## src/rtl/gate_sweep_ctrl_pkg.sv

```systemverilog
// Shared definitions for the gate-logic sweep sequencer.
// Holds the FSM state encoding and the golden truth-table maps for the gate unit.
// The golden maps are indexed by code {a,b,c}: bit i is the expected output for code i.
package gate_sweep_ctrl_pkg;

  typedef enum logic [1:0] {
    StIdle   = 2'd0,
    StDrive  = 2'd1,
    StSample = 2'd2,
    StDone   = 2'd3
  } gs_state_e;

  localparam logic [7:0] GoldenX = 8'hA9;
  localparam logic [7:0] GoldenY = 8'hC0;

endpackage

```

## src/rtl/gate_sweep_ctrl.sv

```systemverilog
// Sequencer for the 3-input/2-output gate-logic unit.
// Drives a code {a,b,c} onto the unit, waits SETTLE cycles, samples {y,x}, and
// compares the sample against the golden maps. Runs either one code or all eight.
//
// Ports:
//   clk, rst_n          clock and asynchronous active-low reset
//   start, mode, op_in  request, sweep select and single-mode code (sampled in IDLE)
//   abort               synchronous cancel back to IDLE, no done
//   drv_a/b/c           code bits 2/1/0 to the unit
//   res_x, res_y        unit outputs
//   busy, done          status; done pulses for one cycle on completion
//   x_map, y_map        captured outputs per code
//   mismatch, err_count result versus golden maps
module gate_sweep_ctrl
  import gate_sweep_ctrl_pkg::*;
#(
  parameter int unsigned SETTLE = 1,
  parameter logic [7:0]  EXP_X  = GoldenX,
  parameter logic [7:0]  EXP_Y  = GoldenY
) (
  input  logic       clk,
  input  logic       rst_n,
  input  logic       start,
  input  logic       mode,
  input  logic [2:0] op_in,
  input  logic       abort,
  output logic       drv_a,
  output logic       drv_b,
  output logic       drv_c,
  input  logic       res_x,
  input  logic       res_y,
  output logic       busy,
  output logic       done,
  output logic [7:0] x_map,
  output logic [7:0] y_map,
  output logic       mismatch,
  output logic [3:0] err_count
);

  if (SETTLE < 1 || SETTLE > 15) begin : g_bad_settle
    $error("gate_sweep_ctrl: SETTLE must be in 1..15");
  end

  localparam logic [3:0] SettleLast = 4'(SETTLE - 1);

  gs_state_e  state_q, state_d;
  logic       mode_q, mode_d;
  logic [2:0] code_q, code_d;
  logic [3:0] cnt_q, cnt_d;
  logic [7:0] x_map_q, x_map_d;
  logic [7:0] y_map_q, y_map_d;
  logic       mismatch_q, mismatch_d;
  logic [3:0] err_q, err_d;
  logic       sample_bad;

  assign sample_bad = ({res_y, res_x} != {EXP_Y[code_q], EXP_X[code_q]});

  always_comb begin
    state_d    = state_q;
    mode_d     = mode_q;
    code_d     = code_q;
    cnt_d      = cnt_q;
    x_map_d    = x_map_q;
    y_map_d    = y_map_q;
    mismatch_d = mismatch_q;
    err_d      = err_q;

    unique case (state_q)
      StIdle: begin
        // abort beats a simultaneous start
        if (start && !abort) begin
          mode_d     = mode;
          code_d     = mode ? 3'd0 : op_in;
          cnt_d      = 4'd0;
          mismatch_d = 1'b0;
          err_d      = 4'd0;
          if (mode) begin
            x_map_d = 8'h00;
            y_map_d = 8'h00;
          end
          state_d = StDrive;
        end
      end
      StDrive: begin
        cnt_d = cnt_q + 4'd1;
        if (abort) begin
          state_d = StIdle;
        end else if (cnt_q == SettleLast) begin
          state_d = StSample;
        end
      end
      StSample: begin
        if (abort) begin
          // capture in the abort cycle is dropped
          state_d = StIdle;
        end else begin
          x_map_d[code_q] = res_x;
          y_map_d[code_q] = res_y;
          if (sample_bad) begin
            err_d      = err_q + 4'd1;
            mismatch_d = 1'b1;
          end
          if (mode_q && (code_q != 3'd7)) begin
            code_d  = code_q + 3'd1;
            cnt_d   = 4'd0;
            state_d = StDrive;
          end else begin
            state_d = StDone;
          end
        end
      end
      StDone: begin
        state_d = StIdle;
      end
      default: begin
        state_d = StIdle;
      end
    endcase
  end

  always_ff @(posedge clk or negedge rst_n) begin
    if (!rst_n) begin
      state_q    <= StIdle;
      mode_q     <= 1'b0;
      code_q     <= 3'd0;
      cnt_q      <= 4'd0;
      x_map_q    <= 8'h00;
      y_map_q    <= 8'h00;
      mismatch_q <= 1'b0;
      err_q      <= 4'd0;
    end else begin
      state_q    <= state_d;
      mode_q     <= mode_d;
      code_q     <= code_d;
      cnt_q      <= cnt_d;
      x_map_q    <= x_map_d;
      y_map_q    <= y_map_d;
      mismatch_q <= mismatch_d;
      err_q      <= err_d;
    end
  end

  assign drv_a     = code_q[2];
  assign drv_b     = code_q[1];
  assign drv_c     = code_q[0];
  assign busy      = (state_q != StIdle);
  assign done      = (state_q == StDone);
  assign x_map     = x_map_q;
  assign y_map     = y_map_q;
  assign mismatch  = mismatch_q;
  assign err_count = err_q;

endmodule

```

## config.mk

```make
export PLATFORM = asap7
export DESIGN_NAME = gate_sweep_ctrl
export DESIGN_NICKNAME = d
export VERILOG_FILES = /design/src/rtl/gate_sweep_ctrl_pkg.sv /design/src/rtl/gate_sweep_ctrl.sv
export SDC_FILE = /design/constraint.sdc
export NUM_CORES = 1
export LEC_CHECK = 0
export BUFFER_PORTS_ARGS = -buffer_cell BUFx4_ASAP7_75t_R
export CORE_UTILIZATION = 52
export CORNER = TC
export CTS_BUF_LIST = BUFx8_ASAP7_75t_R
export DETAILED_ROUTE_END_ITERATION = 8
export PLACE_DENSITY = 0.76
export SETUP_SLACK_MARGIN = 10.0
export SLEW_MARGIN = 20
export SYNTH_ARGS = -nofsm -noshare
export SYNTH_HDL_FRONTEND = slang
export SYNTH_SLANG_ARGS = --single-unit
```

## constraint.sdc

```tcl
# times in ps, capacitances in fF
create_clock -name clk -period 370 [get_ports clk]
set_clock_uncertainty 5 [all_clocks]
set_input_delay 37 -clock clk [delete_from_list [all_inputs] [get_ports clk]]
set_output_delay 37 -clock clk [all_outputs]
set_load 0.5 [all_outputs]
```

Yosys cells after proc, flatten, opt, wreduce, memory -nomap -nowiden

Memory sizes are Yosys's and may differ from the RTL's.
Index checks and enable logic that the tools add are counted.
Widths: inputs -> output; s select.

Add/sub/neg operators: 3
Order comparisons: 2
Multiplexer cells: 34
Reduce and logical (&&, ||, !) cells: 15
Equality and inequality tests: 11

Operators with widths:

| kind                | count |
|---|---|
| $mux 8              | 4 |
| $pmux 8 s2          | 2 |
| $mux 4              | 5 |
| $bwmux 8            | 2 |
| $reduce_and 4->1    | 4 |
| $mux 3              | 4 |
| $pmux 4 s3          | 1 |
| $mux 2              | 5 |
| $ne 2x2->1 const B  | 5 |
| $add 4x1->4 const B | 2 |
| $pmux 2 s4          | 1 |
| $pmux 4 s2          | 1 |
| $mux 1              | 6 |
| $ne 3x3->1 const B  | 2 |
| $pmux 3 s2          | 1 |
| $eq 2x2->1 const B  | 2 |
| $logic_not 4->1     | 1 |
| $lt 3x4->1 const B  | 1 |
| $reduce_and 2->1    | 2 |
| $reduce_bool 2->1   | 2 |
| $add 3x1->3 const B | 1 |
| $demux 1 s3         | 1 |
| $ge 3x1->1 const B  | 1 |
| $logic_and 1x1->1   | 3 |
| 6 further kinds     | 6 |

Output and inout bits: 26
Memory bits (read-only): 16
Register bits after elaboration: 31
Word-level logic and storage cells: 75
Memories: 2
Input port bits: 10

Memories:

| name             | depth | width | rd ports | clocked after memory_dff | write ports | RTL line              | RTL |
|---|---|---|---|---|---|---|---|
| (name not given) | 8     | 1     | 1        | 0                        | 0           | gate_sweep_ctrl.sv:56 | `assign sample_bad = ({res_y, res_x} != {EXP_Y[code_q], EXP_X[code_q]});` |
| (name not given) | 8     | 1     | 1        | 0                        | 0           | gate_sweep_ctrl.sv:56 |  |

Depth between registers and ports, before layout

Gate-level depths: netlist (run 1).

Depth in word-level cells: 7
Gate-level depth with buffers: 7
Depth with buffers taken out: 5

Least setup slack after synthesis (run 1)

OpenSTA, ideal clock, no wires.

Kind: register to register
Start: register state_q[0]
End: register x_map_q[1], in the netlist x_map[1]
Buffers on the path: 2
Data required time: 343.5 ps
Period minus slack after synthesis: 237.5 ps
Stages on the path, launching flop included: 7
Library setup time: 21.5 ps
Arrival time: 211.0 ps
Setup slack: 132.5 ps
Cell sequence: DFFASRHQNx1 BUFx4f OA211x2 OA21x2 BUFx6f NAND2x1 AO32x1

Longest elaborated chain between the ends: 3
Elaborated cells between the ends (all ways): 8
Those cells by class: 4 x eq/ne; 1 x mux; 3 x reduce/logical

RTL lines:

| what                                                             | RTL line               | RTL |
|---|---|---|
| from (decl)                                                      | gate_sweep_ctrl.sv:46  | `gs_state_e state_q, state_d;` |
| from (signal assigned)                                           | gate_sweep_ctrl.sv:123 | `state_q <= StIdle;` |
| from (signal assigned)                                           | gate_sweep_ctrl.sv:132 | `state_q <= state_d;` |
| $eq 2x2->1 / $logic_not 2->1 (equally long branches)             | gate_sweep_ctrl.sv:68  | `unique case (state_q)` |
| $ne 2x2->1 (no line) / $reduce_bool 2->1 (equally long branches) | --                     |  |
| $reduce_and 4->1 (no line)                                       | --                     |  |
| to (signal assigned)                                             | gate_sweep_ctrl.sv:136 | `x_map_q <= x_map_d;` |
| to (decl)                                                        | gate_sweep_ctrl.sv:50  | `logic [7:0] x_map_q, x_map_d;` |

Several ways; a longest one is shown, not always the timed one.
A chain may end at the register's enable or synchronous reset.

Final worst setup path (run 1)

Start: register state_q[0]
End: register code_q[0]

Longest elaborated chain between the ends: 3
Elaborated cells between the ends (all ways): 8
Those cells by class: 4 x eq/ne; 1 x mux; 3 x reduce/logical

RTL lines:

| what                                                             | RTL line               | RTL |
|---|---|---|
| $eq 2x2->1 / $logic_not 2->1 (equally long branches)             | gate_sweep_ctrl.sv:68  |  |
| $ne 2x2->1 (no line) / $reduce_bool 2->1 (equally long branches) | --                     |  |
| $reduce_and 4->1 (no line)                                       | --                     |  |
| to (signal assigned)                                             | gate_sweep_ctrl.sv:134 | `code_q <= code_d;` |
| to (decl)                                                        | gate_sweep_ctrl.sv:48  | `logic [2:0] code_q, code_d;` |

Several ways; a longest one is shown, not always the timed one.

==> run metrics, run 1 <==
status=completed; worst path arrival time=322 ps; vias in the first global route=1694; # IOs=36; synth top area cells=DFFASRHQNx1 (46%), AO32x1 (6.4%), INVx1 (5.3%); fin crit period=286 ps; Min Hold Slack=10.3 ps; total die area=81.5 um2; Final TNS setup=0 ps; CTS tree=built; via count=1897; CTS Buffer Depth=2; synthesized area=25.7 um2; fin util=0.686; Worst-path clk slew=14 ps; synthesized flop and latch total=31; gpl congestion=0.521; final net count=255; DRC viols=0; Critical-path top delay cell=DFFASRHQNx1; vias per inst=6.41; R2R Setup Slk=84 ps; Clock Power Share=0.220; Slew headroom=0.610; Worst Path Buf+Inv=0; DP HPWL=356 um; Core ar.=47.0 um2; peak supply drop=2940 uV; Psw=163 uW; Worst EP required=406 ps; worst-path cell chain=NAND2x1 -> OAI21x1 -> OR3x1 -> OA211x2; Avg Cell Area, Syn=0.142 um2; Sequential Power Share=0.366; fill count=277; root buf cell=BUFx8; Initial DRT Pass Iterations=2; Total Routing Usage GR=0.0759; Initial Util=0.546; Setup Buffers After CTS=0; FP Rows=25; Area Growth Syn to Fin=25.7%; Final ANT Viol Nets=0; proportion of layout cells with a drive suffix above 1=0.256; height of the die=9.03 um; max-capacitance violation count=0; Place WS=86.4 ps; GRT Residual Overflow=0; Die Span X=9.03 um; worst hold path type=in -> async; largest net degree at the start of global routing=32; number of setup violations in the final report=0; synth unique cells=32; asr flop ratio synth=1.00; switch share=0.386; delay-heaviest family, CP=simple AND/OR/NAND/NOR gates; Initial DRC Count=52; M3 Wirelength=232 um; post-route cell area=32.3 um2; proportion of synthesized chip area in sequential cells=0.458; Largest stage delay, worst path=92 ps; Max Slew Vio Count=0; CP Max Fanout=12; routed wire length=461 um; Max Fclk=3.49 GHz; fin worst setup slack=83.6 ps; RSZ-0062 raised after global routing=no; first-pass GRT wire length=772 um; Int Power=258 uW; Num CTS Buffers=5; wl on M2=171 um; crit path launch type=flip-flop; final worst-path cycle share=0.774; PortBufs=35; Yosys warnings=1; area share of the leading cell type in the synthesized netlist=0.458; antenna diode count=0; ys flop type=DFFASRHQNx1; Power Density=13000 nW/um2; Final Hold Fails=0; DR WL/cell=1.56 um; Setup Crit Path Kind=reg -> reg; endpoint class of the critical path=flip-flop; M4 Wirelength=40 um; CTS Sinks=31; Leak=0.0236 uW; insertion delay to the later sink of the worst-skew pair=46 ps; synth cell count leaders=DFFASRHQNx1 (31), INVx1 (31), AO21x1 (15); Worst Max-Slew Pin Slew=125 ps; leading area contributor after synthesis=DFFASRHQNx1; Clock H-tree levels=2; Comb pwr share=0.414; DP Area=31.0 um2; Synth Instances=181
[placed cells by master, fill, tap and decap left out]
cell and count:
BUFx4 35, INVx1 31, DFFASRHQNx1 31, TIEHIx1 31, AO21x1 15, AO32x1 14, OR3x1 10, AND3x1 9
NAND2x1 8, NOR2x1 7, OAI21x1 7, AND2x2 6, BUFx8 6, AOI21x1 5, OAI22x1 5, AND4x1 4
OA21x2 3, INVx2 2, OA211x2 2, XNOR2x1 2, INVx6 1, AO211x2 1, NOR3x2 1, NOR2x2 1
AOI22x1 1, OR4x1 1, AO21x2 1, AO221x1 1, AO22x1 1, OR2x2 1, INVx3 1, BUFx2 1
BUFx3 1
[routing by layer]
layer | vias up | global-route usage | part of all wire
M5 | 0 | 0.0245 | 0.037
M1 | 718 | - | -
M4 | 26 | 0.0245 | 0.087
M6 | 0 | 0 | 0
M7 | - | 0 | 0
M2 | 1033 | 0.174 | 0.37
M3 | 120 | 0.149 | 0.50
[path summary, 6_finish.rpt]
| kind | startpoint | end | depth (start not counted) |
|---|---|---|---|
| worst max-delay path | state_q[0]$_DFFE_PN0P_ | code_q[0]$_DFFE_PN0P_ | 4 |
| max in group asynchronous | rst_n | err_count[3]$_DFFE_PN0P_ | 2 |
| min in group clk | mode | mode_q$_DFFE_PN0P_ | 2 |
| worst min register to register | y_map[3]$_DFFE_PN0P_ | y_map[3]$_DFFE_PN0P_ | 1 |
| worst min-delay path | rst_n | x_map[1]$_DFFE_PN0P_ | 2 |
| worst max register to register | state_q[0]$_DFFE_PN0P_ | code_q[0]$_DFFE_PN0P_ | 4 |
[state kept, by name, summed over array words and instances, names as in the netlist]
| name | cells |
|---|---|
| x_map | 8 |
| y_map | 8 |
| cnt_q | 4 |
| err_count | 4 |
| code_q | 3 |
| state_q | 2 |
| mismatch | 1 |
| mode_q | 1 |
[cell type report]
class / instances / area, um2 / area share
clock inverters: 2 / 0.131 / 0.00407
well taps: 50 / 1.46 / 0.0452
tie cells: 31 / 1.36 / 0.0420
repair buffers: 37 / 3.73 / 0.116
flip-flops and latches: 31 / 11.8 / 0.364
clock buffers: 6 / 1.05 / 0.0325
inverters: 33 / 1.53 / 0.0474
multi-input cells: 106 / 11.3 / 0.349
[logic make-up (layout without fill, tap and decap cells)]
logic type,after synthesis,after routing,synth area share
AOI/OAI and AO/OA,56,56,0.248
and+or+nand+nor,48,48,0.177
buffers and inverters,43,78,0.102
DFF,31,31,0.458
xor gates and xnor gates,2,2,0.0136
other,1,31,0.00170
[power by group through the flow]
stage | logic [uW] | clock network (uW) | registers (uW)
final | 174 | 92.4 | 154
after detailed placement | 175 | 0 | 156
after global routing | 184 | 96.4 | 157
after floorplan | 158 | 0 | 134
after global placement | 174 | 0 | 155
after CTS | 175 | 93.4 | 155
[what timing repair did]
action	4_1_cts	5_1_grt
hold endpoints to repair	18	0
resized for setup	0	0
hold buffers	1	0
[per-stage QoR]
| step | power, uW | cells |
|---|---|---|
| 5_1_grt | 437 | 296 |
| 3_3_place_gp | 329 | 287 |
| 4_1_cts | 423 | 296 |
| 2_1_floorplan | 292 | 211 |
| 6_report | 421 | 296 |
| 3_5_place_dp | 331 | 287 |
[worst register-to-register path: cells and delay by family, from the launching register on]
family,cells,stage delay [ps]
compound gates,2,72
simple gates,2,112
flops,1,92
Power figures use the tool's default switching activity.
==> inputs of run 2 (changes only) <==
- PLACE_DENSITY: 0.76 -> 0.79
- clock period: 370 -> 230 ps (I/O delays scaled with it)
==> run metrics, run 2 (synthesis gave the netlist of run 1 again) <==
Clock Power Share=0.200; antenna diode count=0; height of the die=9.03 um; crit path launch type=flip-flop; fin crit period=241 ps; FP Rows=25; Final ANT Viol Nets=0; DP HPWL=389 um; Final Hold Fails=10; root buf cell=BUFx8; final net count=287; CTS Buffer Depth=2; most frequent cells in the layout=BUFx4 (35), DFFASRHQNx1 (31), TIEHIx1 (31); Sequential Power Share=0.269; max-capacitance violation count=0; endpoint class of the critical path=output port; total die area=81.5 um2; Initial DRT Pass Iterations=2; post-route cell area=35.8 um2; via count=2047; routed wire length=520 um; Worst EP required=202 ps; insertion delay to the later sink of the worst-skew pair=46 ps; Comb pwr share=0.531; peak supply drop=5150 uV; largest net degree at the start of global routing=32; Die Span X=9.03 um; Setup Crit Path Kind=reg -> out; Clock H-tree levels=2; final worst-path cycle share=1.05; Slew headroom=0.756; fin worst setup slack=-10.8 ps; DP Area=33.3 um2; Power Density=22100 nW/um2; CTS Sinks=31; CTS tree=built; DRC viols=0; Initial DRC Count=48; status=finished, violations left; Total Routing Usage GR=0.0837; DR WL/cell=1.59 um; Area Growth Syn to Fin=39.5%; Int Power=506 uW; Max Fclk=4.15 GHz; Leak=0.0299 uW; Initial Util=0.546; Max Slew Vio Count=0; RSZ-0062 raised after global routing=yes; switch share=0.361; vias in the first global route=1906; worst path arrival time=213 ps; failing checks=hold timing, setup timing; Pwr Total=792 uW; Num CTS Buffers=5; fill count=233; GRT Residual Overflow=0; number of setup violations in the final report=19; Worst Max-Slew Pin Slew=78.0 ps; worst hold path type=in -> async; Psw=286 uW; proportion of layout cells with a drive suffix above 1=0.360; gpl congestion=0.524; fin util=0.762; Final TNS setup=-128 ps; # IOs=36; Core ar.=47.0 um2; Min Hold Slack=-1.18 ps; PortBufs=35; Worst-path clk slew=14 ps; CP Max Fanout=10; most common cell after layout, fill and taps aside=BUFx4; vias per inst=6.24; first-pass GRT wire length=845 um
-- run 2: cell count changes in the layout (fill, tap and decap cells not counted), sizes merged --
cell,change
BUF,+33
INV,-1
-- run 2: worst paths after layout --
path,slack [ps],startpoint,depth (start not counted),to
worst max-delay path,-11,code_q[0]$_DFFE_PN0P_,4,drv_c
worst min-delay path,-1,rst_n,2,x_map[3]$_DFFE_PN0P_
worst max register to register,-9,state_q[1]$_DFFE_PN0P_,6,x_map[2]$_DFFE_PN0P_
worst min register to register,53,x_map[4]$_DFFE_PN0P_,1,x_map[4]$_DFFE_PN0P_
max in group asynchronous,197,rst_n,2,cnt_q[1]$_DFFE_PN0P_
min in group clk,4,mode,2,mode_q$_DFFE_PN0P_
-- run 2: final cells by class --
type	instances	area, um2	share of cell area
flip-flops and latches	31	11.8	0.328
clock inverters	1	0.0437	0.00122
multi-input cells	106	11.4	0.318
clock buffers	7	1.22	0.0342
repair buffers	69	7.00	0.195
well taps	50	1.46	0.0407
inverters	33	1.57	0.0440
tie cells	31	1.36	0.0379
-- run 2: power by group through the flow --
stage | Combinational [uW] | Sequential (uW) | Clock [uW]
after floorplan | 258 | 215 | 0
after global placement | 366 | 225 | 0
after detailed placement | 370 | 226 | 0
after CTS | 413 | 213 | 160
after global routing | 439 | 215 | 164
final | 421 | 213 | 158
-- run 2: what timing repair did --
action | in CTS | in global routing
setup buffers | 7 | 2
hold buffers | 1 | 0
endpoints found under the hold margin | 31 | 0
endpoints found under the setup margin | 32 | 33
pin swaps | 19 | 8
resized for setup | 6 | 3
-- run 2: metrics by stage --
step	setup WS (ps)	instances
2_1_floorplan	-3.26	211
4_1_cts	-9.07	326
6_report	-10.8	328
5_1_grt	-15.7	328
3_3_place_gp	-15.6	310
3_5_place_dp	-17.1	310
-- run 2: per-layer routing --
| layer | part of all wire | global-route usage | wire, um |
|---|---|---|---|
| M2 | 0.36 | 0.172 | 187 |
| M3 | 0.51 | 0.181 | 265 |
| M4 | 0.10 | 0.0313 | 53 |
| M5 | 0.025 | 0.0218 | 13 |
| M6 | 0 | 0 | 0 |
| M7 | 0 | 0 | 0 |
-- run 2: worst max-delay path: stages, from the launching register on --
cell	delay (ps)
DFFASRHQNx1	71
BUFx3	36
INVx2	17
BUFx3	19
BUFx4	21
